### config.mk
export PLATFORM = asap7
export DESIGN_NAME = truth_table_sequencer
export DESIGN_NICKNAME = d
export VERILOG_FILES = /design/src/rtl/truth_table_sequencer.sv
export SDC_FILE = /design/constraint.sdc
export NUM_CORES = 1
export LEC_CHECK = 0
export ABC_AREA = 0
export ABC_CLOCK_PERIOD_IN_PS = 270
export BUFFER_PORTS_ARGS = -buffer_cell BUFx2_ASAP7_75t_R
export CAP_MARGIN = 5
export CORE_ASPECT_RATIO = 0.75
export CORE_MARGIN = 1
export CORE_UTILIZATION = 31
export CORNER = TC
export DETAILED_ROUTE_END_ITERATION = 8
export PLACE_DENSITY = 0.52
export SYNTH_ARGS = -nofsm -noshare
export SYNTH_HDL_FRONTEND = slang
export SYNTH_SLANG_ARGS = --single-unit
### constraint.sdc
# times in ps, capacitances in fF
create_clock -name clk -period 270 [get_ports clk]
set_input_delay 27 -clock clk [delete_from_list [all_inputs] [get_ports clk]]
set_output_delay 27 -clock clk [all_outputs]
set_load 1 [all_outputs]
### src/rtl/truth_table_sequencer.sv
// truth_table_sequencer: self-timed stimulus sweep and truth-table capture
// for a 4-input, 2-output combinational block. Vectors 0..15 are driven on
// {a,b,c,d} in ascending order, each held HOLD_CYCLES clocks, and f1/f2 are
// sampled on the last clock of each hold window into result_f1/result_f2.
// Optional build macro TRUTH_TABLE_COMPARE_EN adds comparison against
// EXP_F1/EXP_F2 with an error counter and a sticky mismatch flag.
module truth_table_sequencer #(
  parameter int HOLD_CYCLES = 20
`ifdef TRUTH_TABLE_COMPARE_EN
  ,
  parameter logic [15:0] EXP_F1 = 16'h0000,
  parameter logic [15:0] EXP_F2 = 16'h0000
`endif
) (
  input  logic        clk,
  input  logic        rst,
  input  logic        start,
  input  logic        f1,
  input  logic        f2,
  output logic        a,
  output logic        b,
  output logic        c,
  output logic        d,
  output logic        busy,
  output logic        done,
  output logic [15:0] result_f1,
  output logic [15:0] result_f2
`ifdef TRUTH_TABLE_COMPARE_EN
  ,
  output logic        mismatch,
  output logic [5:0]  err_count
`endif
);

  typedef enum logic [1:0] {
    IDLE  = 2'd0,
    APPLY = 2'd1,
    DONE  = 2'd2
  } state_t;

  localparam logic [7:0] HOLD_LAST = 8'(HOLD_CYCLES - 1);

  state_t     state;
  state_t     state_next;
  logic [3:0] idx;
  logic [7:0] hold_cnt;
  logic       sample;
  logic       last_vec;

  // idx is forced back to zero outside APPLY, so it can drive the vector
  // outputs directly and they read 0000 in IDLE and DONE.
  assign {a, b, c, d} = idx;
  assign busy         = (state == APPLY);
  assign done         = (state == DONE);
  assign sample       = (state == APPLY) && (hold_cnt == HOLD_LAST);
  assign last_vec     = (idx == 4'd15);

  // State register
  always_ff @(posedge clk or posedge rst) begin
    if (rst) state <= IDLE;
    else     state <= state_next;
  end

  // Next-state decode; start only matters in IDLE, DONE always returns to IDLE
  always_comb begin
    state_next = state;
    case (state)
      IDLE:    if (start) state_next = APPLY;
      APPLY:   if (sample && last_vec) state_next = DONE;
      DONE:    state_next = IDLE;
      default: state_next = IDLE;
    endcase
  end

  // Vector index, hold timer and result capture
  always_ff @(posedge clk or posedge rst) begin
    if (rst) begin
      idx       <= 4'd0;
      hold_cnt  <= 8'd0;
      result_f1 <= 16'h0000;
      result_f2 <= 16'h0000;
    end else begin
      case (state)
        IDLE: begin
          if (start) begin
            idx       <= 4'd0;
            hold_cnt  <= 8'd0;
            result_f1 <= 16'h0000;
            result_f2 <= 16'h0000;
          end
        end
        APPLY: begin
          if (sample) begin
            hold_cnt       <= 8'd0;
            result_f1[idx] <= f1;
            result_f2[idx] <= f2;
            idx            <= last_vec ? 4'd0 : idx + 4'd1;
          end else begin
            hold_cnt <= hold_cnt + 8'd1;
          end
        end
        default: begin
          idx      <= 4'd0;
          hold_cnt <= 8'd0;
        end
      endcase
    end
  end

`ifdef TRUTH_TABLE_COMPARE_EN
  logic [5:0] err_next;

  assign err_next = err_count + 6'(f1 != EXP_F1[idx]) + 6'(f2 != EXP_F2[idx]);

  // Error accumulation per sample; mismatch reflects the total including the final vector
  always_ff @(posedge clk or posedge rst) begin
    if (rst) begin
      err_count <= 6'd0;
      mismatch  <= 1'b0;
    end else if (state == IDLE && start) begin
      err_count <= 6'd0;
      mismatch  <= 1'b0;
    end else if (sample) begin
      err_count <= err_next;
      if (last_vec) mismatch <= (err_next != 6'd0);
    end
  end
`endif

endmodule

After elaboration in Yosys (flattened, before gate mapping)
Index checks and enable logic that the tools add are counted.
{"block": "word_totals", "output_inout_bits": 38, "inputBits": 5, "word_cells": 43, "regBits": 46}
{"block": "op_classes", "eq_ne": 7, "addsub": 2, "order_cmp": 2, "reduce_logical": 8, "mux": 19}
{"op": "16-bit one-hot mux with 2 select lines", "n": 2}
{"op": "16-bit two-way mux", "n": 3}
{"op": "16-bit bitwise mux", "n": 2}
{"op": "8-bit two-way mux", "n": 2}
{"op": "8-bit one-hot mux with 2 select lines", "n": 1}
{"op": "4-bit two-way mux", "n": 3}
{"op": "8-bit by 1-bit adder with 8-bit output, second input constant", "n": 1}
{"op": "8-bit by 5-bit == test with 1-bit output, second input constant", "n": 1}
{"op": "4-bit one-hot mux with 2 select lines", "n": 1}
{"op": "4-bit by 5-bit less-than comparator with 1-bit output, second input constant", "n": 1}
{"op": "4-bit by 1-bit adder with 4-bit output, second input constant", "n": 1}
{"op": "1-bit demux with 4-bit select", "n": 1}
{"op": "4-bit == test, second input constant", "n": 1}
{"op": "4-bit by 1-bit >= comparator with 1-bit output, second input constant", "n": 1}
{"op": "2-bit two-way mux", "n": 2}
{"op": "2-bit by 1-bit != test with 1-bit output, second input constant", "n": 2}
{"op": "2-bit one-hot mux with 2 select lines", "n": 1}
{"op": "2-bit AND reduction", "n": 2}
{"op": "1-bit logical AND", "n": 3}
{"op": "3-bit AND reduction", "n": 1}
{"op": "2-bit by 1-bit == test with 1-bit output, second input constant", "n": 1}
{"op": "2-bit == test, second input constant", "n": 1}
{"op": "2-bit logical NOT", "n": 1}
{"op": "2-bit != test, second input constant", "n": 1}
{"op": "2 further kinds", "n": 2}

Logic depth before layout (Yosys ltp)
Gate-level depths: netlist (run 1).
{"block": "logic_depth", "depth_word": 7, "mapped_depth": 6, "depth_no_buf": 5}

Worst setup path before layout (run 1)
OpenSTA, ideal clock, no wires.
{"block": "synth_timing", "path_kind": "reg2reg", "startpoint": "reg state[0]", "endpoint": "reg result_f1[0]", "setup_ps": 18.7, "path_stages_with_launch": 7, "synth_period_minus_slack_ps": 251.0, "path_slack_ps": 19.0, "arrival_ps": 232.3, "required_time_ps": 251.3, "path_buffers": 1, "path_cell_list": "DFFASRHQNx1 INVx2 NAND2x2 INVx3 BUFx2 AND5x1 AO21x2"}
{"block": "synth_via", "elab_chain_len": 4, "word_cells_on_any_way": 8, "classes_between": "3 x eq/ne; 1 x mux; 4 x reduce/logical"}
{"element": "start, declared", "line": "43", "rtl": "state_t state;"}
{"element": "start signal, assigned", "line": "61", "rtl": "else state <= state_next;"}
{"element": "2-bit by 1-bit == test with 1-bit output", "line": "55, 83"}
{"element": "1-bit logical AND", "line": "55", "rtl": "assign sample = (state == APPLY) && (hold_cnt == HOLD_LAST);"}
{"element": "2-bit by 1-bit != test with 1-bit output (no line)"}
{"element": "3-bit AND reduction (no line)"}
{"element": "end signal, assigned", "line": "80", "rtl": "result_f1 <= 16'h0000;"}
{"element": "end signal, assigned", "line": "88", "rtl": "result_f1 <= 16'h0000;"}
{"element": "end signal, assigned by index", "line": "95", "rtl": "result_f1[idx] <= f1;"}
{"element": "end, declared", "line": "26", "rtl": "output logic [15:0] result_f1,"}
Several ways; a longest one is shown, not always the timed one.
A chain may end at the register's enable or synchronous reset.

Worst setup path in the final report (run 1)
{"block": "layout_timing", "startpoint": "reg state[0]", "endpoint": "out busy"}
{"block": "layout_via", "elab_chain_len": 1}
{"element": "2-bit by 1-bit == test with 1-bit output", "line": "53", "rtl": "assign busy = (state == APPLY);"}
{"element": "end, declared", "line": "24", "rtl": "output logic busy,"}
No other way between the ends.

==> flow_metrics.env, run 1 <==
export IMPL_cts_sinks=46
export IMPL_coreArea_um2=137.0
export IMPL_finClkSkew_ps=3.872
export IMPL_cp_arrival_ps=231
export IMPL_end_kind="primary output"
export IMPL_cts_root_buf="BUFx4"
export IMPL_setup_tns_ps=0
export IMPL_netlist_area_um2=43.99
export IMPL_status="complete, no violations"
export IMPL_io_pin_count=43
export IMPL_multi_input_area_um2=21.33
export IMPL_detail_route_antenna_nets=0
export IMPL_drive_gt1_share_pct=29.29
export IMPL_crit_start="state[0]"
export IMPL_routabilityCongestion=0.5705
export IMPL_wl_m4_um=87
export IMPL_vdd_drop_max_v=0.002277
export IMPL_first_pass_iters=4
export IMPL_cts_path_max_buffers=2
export IMPL_h_tree_depth=2
export IMPL_yosysMostFrequentCell="INVx1"
export IMPL_hp_start="f1"
export IMPL_cts_tree="done"
export IMPL_rsz0062_at_grt="false"
export IMPL_synth_common_cells="INVx1 (48), DFFASRHQNx1 (46), NOR2x1 (39)"
export IMPL_dieHeight_um=12.32
export IMPL_hold_slack_ps=12.24
export IMPL_synth_top_area_share_pct=39.64
export IMPL_m2Wirelength_um=483
export IMPL_hold_buffers=0
export IMPL_ff2ff_setup_slack_ps=15
export IMPL_max_freq_mhz=3881
export IMPL_io_buffers=42
export IMPL_insertion_delay_ps=58
export IMPL_numCtsBuffers=5
export IMPL_min_path_type="input pin to register"
export IMPL_maxSlewViolCount=0
export IMPL_synth_area_leaders="DFFASRHQNx1 (40%), AND5x1 (8.8%), NOR2x1 (7.8%), OR4x1 (7.0%), AO21x2 (6.0%)"
export IMPL_p_per_area_nw_per_um2=5268
export IMPL_ys_seq_area_share_pct=39.64
export IMPL_grt_pass1_vias=3114
export IMPL_path_class="register to primary output"
export IMPL_period_needed_ps=257.7
export IMPL_path_max_fanout=44
export IMPL_setup_viol=0
export IMPL_cap_violations=0
export IMPL_track_usage_pct=6.541
export IMPL_nets=424
export IMPL_postSynthCellCount=338
export IMPL_drc_errors=0
export IMPL_required_ps=243
export IMPL_wl_per_cell_um=2.123
export IMPL_swShare_pct=29.28
export IMPL_synthDistinctLibCells=31
export IMPL_num_vias=3533
export IMPL_ys_ff_latch=46
export IMPL_rows=37
export IMPL_pwr_share_comb_pct=5.8
export IMPL_m3_length_um=460
export IMPL_routed_wl_um=1049
export IMPL_n_fill_cell=729
export IMPL_p_leak_uw=0.04474
export IMPL_seqPwrFrac_pct=43.9
export IMPL_slew_headroom_pct=32.15
export IMPL_drt_iter0_drc=30
export IMPL_finalHoldViolCount=0
export IMPL_clockPowerShare_pct=50.3
export IMPL_grt_ovfl_total=0
export IMPL_cp_start_kind="register"
export IMPL_timing_worst_slew_pin_value_ps=217.1
export IMPL_seq_area_um2=17.44
export IMPL_synth_largest_area_cell="DFFASRHQNx1"
export IMPL_syn_area_per_cell_um2=0.1301
export IMPL_yosys_warnings=1
export IMPL_syn2layout_area_growth_pct=17.27
export IMPL_clk_pin_slew_worst_paths_ps=27
export IMPL_grt_max_degree=47
export IMPL_dieArea_um2=194.0
export IMPL_p_switching_uw=79.56
export IMPL_p_int_uw=192.1
export IMPL_die_x_um=15.75
export IMPL_synthArstFlopShare_pct=100.0
export IMPL_antenna_cells=0
export IMPL_start_util_pct=32.10
export IMPL_finalCritPeriodShare_pct=95.44
export IMPL_dominantRegCellSynth="DFFASRHQNx1"
export IMPL_reg2reg_from="hold_cnt[5]"
export IMPL_grt_pass1_wl_um=1612
export IMPL_avgViaCountPerCell=7.152
export IMPL_power_uw=271.7
export IMPL_hpwl_um=691.5
## layer usage
metal	global-route usage, %	vias to the layer above	part of all wire [%]
M5	0.9686	0	1.6
M3	11.81	200	44
M1	-	1327	-
M6	0	0	0
M7	0	-	0
M4	1.976	21	8.3
M2	17.27	1985	46
## worst max-delay path, stage by stage, from the launching register on
cell	delay (ps)
DFFASRHQNx1	68
INVx2	24
NAND2x2	17
INVx5	29
BUFx2	31
## cell type report
| cell class | instances | area share, % |
|---|---|---|
| multi-input cells | 206 | 41.35 |
| flip-flops and latches | 46 | 33.80 |
| repair buffers | 64 | 10.34 |
| inverters | 50 | 4.409 |
| well taps | 74 | 4.183 |
| tie cells | 46 | 3.901 |
| clock buffers | 8 | 2.007 |
## what timing repair did
action	in CTS	in global routing
setup endpoints to repair	1	1
resized for setup	1	1
setup buffers	1	0
## cells by family after synthesis
| logic type | count (synthesis) | share of synthesized area, % |
|---|---|---|
| compound gates | 59 | 14.85 |
| xor+xnor | 1 | 0.3646 |
| buf+inv | 85 | 11.77 |
| flops | 46 | 39.64 |
| other cells | 1 | 0.09944 |
| simple gates | 146 | 33.28 |
## worst paths after layout
check | endpoint | cells past startpoint
setup / recovery | busy | 4
max in group asynchronous | result_f2[3] | 2
setup reg to reg | result_f2[9] | 4
hold reg to reg | result_f1[15] | 2
hold / removal | result_f1[15] | 2
min in group asynchronous | result_f1[7] | 2
## power by group through the flow
stage	Clock, µW	Sequential, µW	Combinational [µW]
final	137	119	15.8
after global placement	0	123	15.6
after detailed placement	0	123	15.7
after floorplan	0	123	11.5
after CTS	140	119	15.7
after global routing	146	119	17.1
## metrics by stage
| stage | std cells | util, % | worst slack (ps) | area [µm²] |
|---|---|---|---|---|
| finish | 494 | 37.65 | 12.31 | 51.58 |
| global route | 494 | 37.65 | 3.112 | 51.58 |
| CTS | 494 | 37.64 | 2.808 | 51.57 |
| detailed placement | 485 | 36.81 | 15.62 | 50.43 |
| global placement | 485 | 36.81 | 17.30 | 50.43 |
| floorplan | 383 | - | 18.95 | 45.96 |
## sequential cells by signal, summed over array words and instances (netlist names)
signal / count
result_f2: 16
state: 2
result_f1: 16
hold_cnt: 8
idx: 4
## cell usage in the layout (no fill, tap or decap)
master / netlist / routed
AO21x2: 26 / 26
AND4x1: 12 / 12
OR3x1: 8 / 8
XNOR2x2: 1 / 1
BUFx2: 22 / 42
BUFx6f: 2 / 6
OR4x1: 30 / 30
AO21x1: 15 / 15
OA211x2: 3 / 3
AND2x2: 3 / 3
AND5x1: 33 / 33
OA21x2: 5 / 5
BUFx8: 0 / 3
DFFASRHQNx1: 46 / 46
AND3x4: 1 / 1
INVx5: 0 / 1
AO31x2: 1 / 1
NAND2x1: 3 / 3
OAI21x1: 3 / 3
NOR2x1: 39 / 39
AO211x2: 1 / 1
BUFx3: 8 / 16
NAND2x2: 1 / 1
TIEHIx1: 1 / 46
OA31x2: 3 / 3
INVx2: 1 / 2
AND4x2: 3 / 3
BUFx4: 0 / 5
OR5x1: 1 / 1
AO32x1: 2 / 2
AND3x1: 12 / 12
INVx1: 48 / 47
No activity file was read; power rests on OpenSTA's default activity.
==> inputs of run 2 (changes only) <==
PLACE_DENSITY = 0.53   (was 0.52)
==> run 2 against run 1 <==
Against the previous run:
- clock power about the same
- die area unchanged
- first-iteration DRC count increased to 3.1 times the previous value
- largest cell class unchanged
- maximum frequency decreased by 1.2%
- non-clock buffer count increased by 4
- global-route usage decreased by 0.19 points
- combinational power about the same
- setup slack got worse by 3.1 ps
- clock-buffer cell count decreased by 1
- sequential power about the same
- largest power group unchanged
- sequential share of layout area decreased by 0.12 points
==> flow_metrics.env, run 2 (synthesis gave the netlist of run 1 again) <==
export IMPL_setup_viol=0
export IMPL_dieHeight_um=12.32
export IMPL_path_class="register to primary output"
export IMPL_grt_ovfl_total=0
export IMPL_maxSlewViolCount=0
export IMPL_cp_arrival_ps=234
export IMPL_cap_violations=0
export IMPL_cp_buffers_inverters=3
export IMPL_vdd_drop_max_v=0.002365
export IMPL_nets=428
export IMPL_crit_slowest_cell="DFFASRHQNx1"
export IMPL_reg_top3="result_f1 (16), result_f2 (16), hold_cnt (8)"
export IMPL_cts_tree="done"
export IMPL_max_stage_delay_ps=75
export IMPL_cts_sinks=46
export IMPL_layout_commonest_cell="INVx1"
export IMPL_antenna_cells=0
export IMPL_final_cell_mix="INVx1 (47), DFFASRHQNx1 (46), TIEHIx1 (46)"
export IMPL_grt_pass1_wl_um=1601
export IMPL_grt_max_degree=47
export IMPL_track_usage_pct=6.355
export IMPL_clk_pin_slew_worst_paths_ps=27
export IMPL_drt_iter0_drc=92
export IMPL_syn2layout_area_growth_pct=17.70
export IMPL_avgViaCountPerCell=7.197
export IMPL_cp_start_kind="register"
export IMPL_rsz0062_at_grt="false"
export IMPL_use_m2_pct=16.77
export IMPL_grt_use_m3_pct=11.27
export IMPL_period_needed_ps=260.8
export IMPL_finalCritPeriodShare_pct=96.58
export IMPL_crit_family="flip-flops"
export IMPL_max_freq_mhz=3835
export IMPL_first_pass_iters=4
export IMPL_start_util_pct=32.10
export IMPL_setup_tns_ps=0
export IMPL_h_tree_depth=2
export IMPL_path_cells="NAND2x2 -> INVx3 -> BUFx4f -> BUFx2"
export IMPL_detail_route_antenna_nets=0
export IMPL_status="complete, no violations"
export IMPL_dieArea_um2=194.0
export IMPL_coreArea_um2=137.0
export IMPL_insertion_delay_ps=59
export IMPL_io_buffers=42
export IMPL_required_ps=243
export IMPL_timing_worst_slew_pin_value_ps=218.6
export IMPL_p_per_area_nw_per_um2=5225
export IMPL_path_max_fanout=16
export IMPL_routabilityCongestion=0.5678
export IMPL_finClkSkew_ps=3.460
export IMPL_grt_pass1_vias=3191
export IMPL_grt_busiest_layer="M2"
export IMPL_die_x_um=15.75
export IMPL_power_uw=270.5
export IMPL_p_leak_uw=0.04512
export IMPL_slew_headroom_pct=31.67
export IMPL_grtUsagem4_pct=2.016
export IMPL_cts_path_max_buffers=2
export IMPL_finalHoldViolCount=0
export IMPL_rows=37
export IMPL_io_pin_count=43
export IMPL_wl_per_cell_um=2.022
export IMPL_numCtsBuffers=5
export IMPL_num_vias=3584
export IMPL_end_kind="primary output"
export IMPL_min_path_type="input pin to async pin"
export IMPL_routed_wl_um=1007
export IMPL_cts_root_buf="BUFx4"
export IMPL_hpwl_um=691.4
export IMPL_drive_gt1_share_pct=29.95
export IMPL_drc_errors=0
==> run 2: final cells by class <==
type	count	area, µm²
clock buffer	7	0.9185
clock inverter	1	0.07290
fill	720	85.25
inverter	50	2.245
multi-input combinational	206	21.33
sequential	46	17.44
tap	74	2.158
tie	46	2.012
timing repair buffer	68	5.599
==> run 2: where the power goes <==
part | total [µW] | switching (µW) | internal [µW] | leakage, µW
Combinational | 15.6 | 12.7 | 2.91 | 0.0369
Clock | 136 | 69.6 | 66.2 | 0.00129
Sequential | 119 | 0.650 | 118 | 0.00689
==> run 2: layer usage <==
| metal | vias to the layer above | wire, µm | part of all wire [%] |
|---|---|---|---|
| M1 | 1335 | - | - |
| M2 | 1993 | 469 | 47 |
| M3 | 235 | 427 | 42 |
| M4 | 21 | 89 | 8.8 |
| M5 | 0 | 21 | 2.1 |
| M6 | 0 | 0 | 0 |
| M7 | - | 0 | 0 |
==> run 2: stage by stage <==
stage | util [%] | setup slack [ps] | area (µm²) | instances | hold slack [ps]
after floorplan | - | 18.95 | 45.96 | 383 | 50.17
after global placement | 36.98 | 25.20 | 50.67 | 489 | 77.81
after detailed placement | 36.98 | 25.90 | 50.67 | 489 | 78.00
after CTS | 37.76 | 4.101 | 51.74 | 498 | 10.91
after global routing | 37.78 | 0.3702 | 51.77 | 498 | 11.74
final | 37.78 | 9.225 | 51.77 | 498 | 11.52
==> run 2: what timing repair did <==
item / 4_1_cts / 5_1_grt
setup buffers: 1 / 0
gates resized for setup: 0 / 1
setup endpoints to repair: 1 / 1
hold buffers: 0 / 0
pin swaps: 0 / 0
endpoints found under the hold margin: 0 / 0
==> run 2: path summary, 6_finish.rpt <==
check                              start       endpoint  slack (ps)  cells past startpoint
setup / recovery                state[1]           busy           9                      4
hold / removal                       rst   result_f2[8]          12                      2
setup reg to reg             hold_cnt[2]   result_f1[8]          16                      5
hold reg to reg            result_f2[15]  result_f2[15]          77                      2
max in group asynchronous            rst   result_f2[1]         210                      2
min in group clk                      f1  result_f1[15]          12                      2
==> run 2: worst reg2reg max path: stages (launching register included) <==
cell         delay, ps
DFFASRHQNx1         76
INVx1               23
OR4x1               44
BUFx6f              26
OR4x1               54
AO21x2              29
==> inputs of run 3 (changes only) <==
==> constraint.sdc (replaced) <==
# times in ps, capacitances in fF
create_clock -name clk -period 270 [get_ports clk]
set_input_delay 27 -clock clk [delete_from_list [all_inputs] [get_ports clk]]
set_output_delay 27 -clock clk [all_outputs]
set_load 2 [all_outputs]
==> run 3 against run 2 <==
Against the previous run:
- largest cell class unchanged
- first-iteration DRC count stayed put
- combinational power is 3% higher
- non-clock buffer count stayed put
- die area stayed put
==> flow_metrics.env, run 3 (synthesis gave the netlist of run 1 again) <==
export IMPL_pwr_share_comb_pct=5.9
export IMPL_wl_m4_um=88
export IMPL_maxSlewViolCount=0
export IMPL_min_path_type="input pin to async pin"
export IMPL_swShare_pct=30.75
export IMPL_path_class="register to primary output"
export IMPL_final_cell_area_um2=51.79
export IMPL_start_util_pct=32.10
export IMPL_rows=37
export IMPL_cts_path_max_buffers=2
export IMPL_slew_headroom_pct=31.64
export IMPL_period_needed_ps=260.5
export IMPL_crit_end="busy"
export IMPL_required_ps=243
export IMPL_io_buffers=42
export IMPL_coreArea_um2=137.0
export IMPL_placed_cell_area_um2=50.67
export IMPL_cp_arrival_ps=233
export IMPL_dieArea_um2=194.0
export IMPL_place_ws_ps=25.90
export IMPL_syn2layout_area_growth_pct=17.73
export IMPL_finClkSkew_ps=3.460
export IMPL_reg_top3="result_f1 (16), result_f2 (16), hold_cnt (8)"
export IMPL_die_x_um=15.75
export IMPL_setup_viol=0
export IMPL_hpwl_um=691.4
export IMPL_path_depth=4
export IMPL_p_leak_uw=0.04518
export IMPL_io_pin_count=43
export IMPL_crit_start="state[1]"
export IMPL_drt_iter0_drc=92
export IMPL_fin_ws_ps=9.518
export IMPL_h_tree_depth=2
export IMPL_final_cell_mix="INVx1 (47), DFFASRHQNx1 (46), TIEHIx1 (46)"
export IMPL_seqPwrFrac_pct=44.0
export IMPL_status="complete, no violations"
export IMPL_finalHoldViolCount=0
export IMPL_drive_gt1_share_pct=29.95
export IMPL_cp_start_kind="register"
export IMPL_clockPowerShare_pct=50.1
export IMPL_n_fill_cell=722
export IMPL_vdd_drop_max_v=0.002366
export IMPL_routabilityCongestion=0.5678
export IMPL_cts_sinks=46
export IMPL_detail_route_antenna_nets=0
export IMPL_insertion_delay_ps=59
export IMPL_drc_errors=0
export IMPL_wl_per_cell_um=2.020
export IMPL_layout_commonest_cell="INVx1"
export IMPL_p_switching_uw=83.32
export IMPL_rsz0062_at_grt="false"
export IMPL_p_per_area_nw_per_um2=5232
export IMPL_cts_root_buf="BUFx4"
export IMPL_path_max_fanout=16
export IMPL_cap_violations=0
export IMPL_numCtsBuffers=5
export IMPL_avgViaCountPerCell=7.141
export IMPL_cts_tree="done"
export IMPL_clk_pin_slew_worst_paths_ps=27
export IMPL_num_vias=3556
export IMPL_m3_length_um=425
export IMPL_crit_slowest_cell="DFFASRHQNx1"
export IMPL_reg2reg_from="hold_cnt[2]"
export IMPL_grt_max_degree=47
export IMPL_dieHeight_um=12.32
export IMPL_max_freq_mhz=3839
export IMPL_grt_pass1_vias=3191
export IMPL_path_cells="NAND2x2 -> INVx4 -> BUFx4f -> BUFx2"
export IMPL_r2r_cells=5
export IMPL_first_pass_iters=4
export IMPL_antenna_cells=0
export IMPL_routed_wl_um=1006
export IMPL_grt_ovfl_total=0
export IMPL_nets=428
export IMPL_end_kind="primary output"
export IMPL_finalCritPeriodShare_pct=96.47
export IMPL_m2Wirelength_um=471
export IMPL_grt_pass1_wl_um=1601
export IMPL_hold_buffers=0
export IMPL_ff2ff_setup_slack_ps=16
export IMPL_setup_tns_ps=0
export IMPL_max_stage_delay_ps=75
export IMPL_r2r_end="result_f1[8]"
export IMPL_timing_worst_slew_pin_value_ps=218.8
export IMPL_crit_family="flip-flops"
export IMPL_p_int_uw=187.6
export IMPL_track_usage_pct=6.355
export IMPL_cp_buffers_inverters=3
run 3: cell count changes in the layout (fill, tap and decap cells not counted):
| cell | before | now |
|---|---|---|
| INVx3 | 2 | 1 |
| INVx4 | 0 | 1 |
run 3: area by class of cell:
class	count	area (µm²)	share of cell area (%)
Clock inverter	1	0.07290	0.1408
Multi-Input combinational cell	206	21.33	41.19
Clock buffer	7	0.9185	1.774
Tap cell	74	2.158	4.167
Sequential cell	46	17.44	33.67
Tie cell	46	2.012	3.885
Inverter	50	2.260	4.364
Timing Repair Buffer	68	5.599	10.81
run 3: how the worst min path moves through the flow:
stage / start / to / slack [ps] / cells past startpoint
3_3_place_gp: f1 / result_f1[15] / 78 / 2
5_1_grt: f1 / result_f1[15] / 12 / 2
3_5_place_dp: result_f2[15] / result_f2[15] / 78 / 2
2_1_floorplan: f1 / result_f1[4] / 50 / 2
4_1_cts: f1 / result_f1[15] / 11 / 2
6_report: rst / result_f2[8] / 11 / 2
run 3: metrics by stage:
step           total power [µW]  utilization, %  instances  hold WS (ps)
3_3_place_gp              139.1           36.98        489         77.81
6_report                  270.9           37.80        498         11.48
4_1_cts                   272.6           37.76        498         10.91
2_1_floorplan             135.0               -        383         50.17
5_1_grt                   280.1           37.80        498         11.74
3_5_place_dp              139.2           36.98        489         78.00
run 3: worst reg2reg max path, delay by kind of cell (launching register included):
family                 cells  stage delay, ps
AOI/OAI and AO/OA          1              29
and+or+nand+nor            2              98
DFF                        1              76
buffers and inverters      2              49
run 3: what timing repair did:
item | in CTS | in global routing
gates resized for setup | 0 | 2
setup buffers | 1 | 0
setup endpoints to repair | 1 | 1
run 3: layer usage:
metal  share of wire [%]  track usage [%]  vias up
M1                     -                -     1335
M2                    47            16.77     1979
M3                    42            11.27      221
M4                   8.7            2.016       21
M5                   2.1            1.141        0
M6                     0                0        0
M7                     0                0        -
run 3: power by group through the flow:
stage / Sequential, µW / Combinational (µW) / Clock, µW
floorplan: 123 / 11.9 / 0
global placement: 123 / 15.9 / 0
detailed placement: 123 / 16.0 / 0
CTS: 119 / 16.0 / 137
global route: 119 / 17.5 / 143
finish: 119 / 16.0 / 136
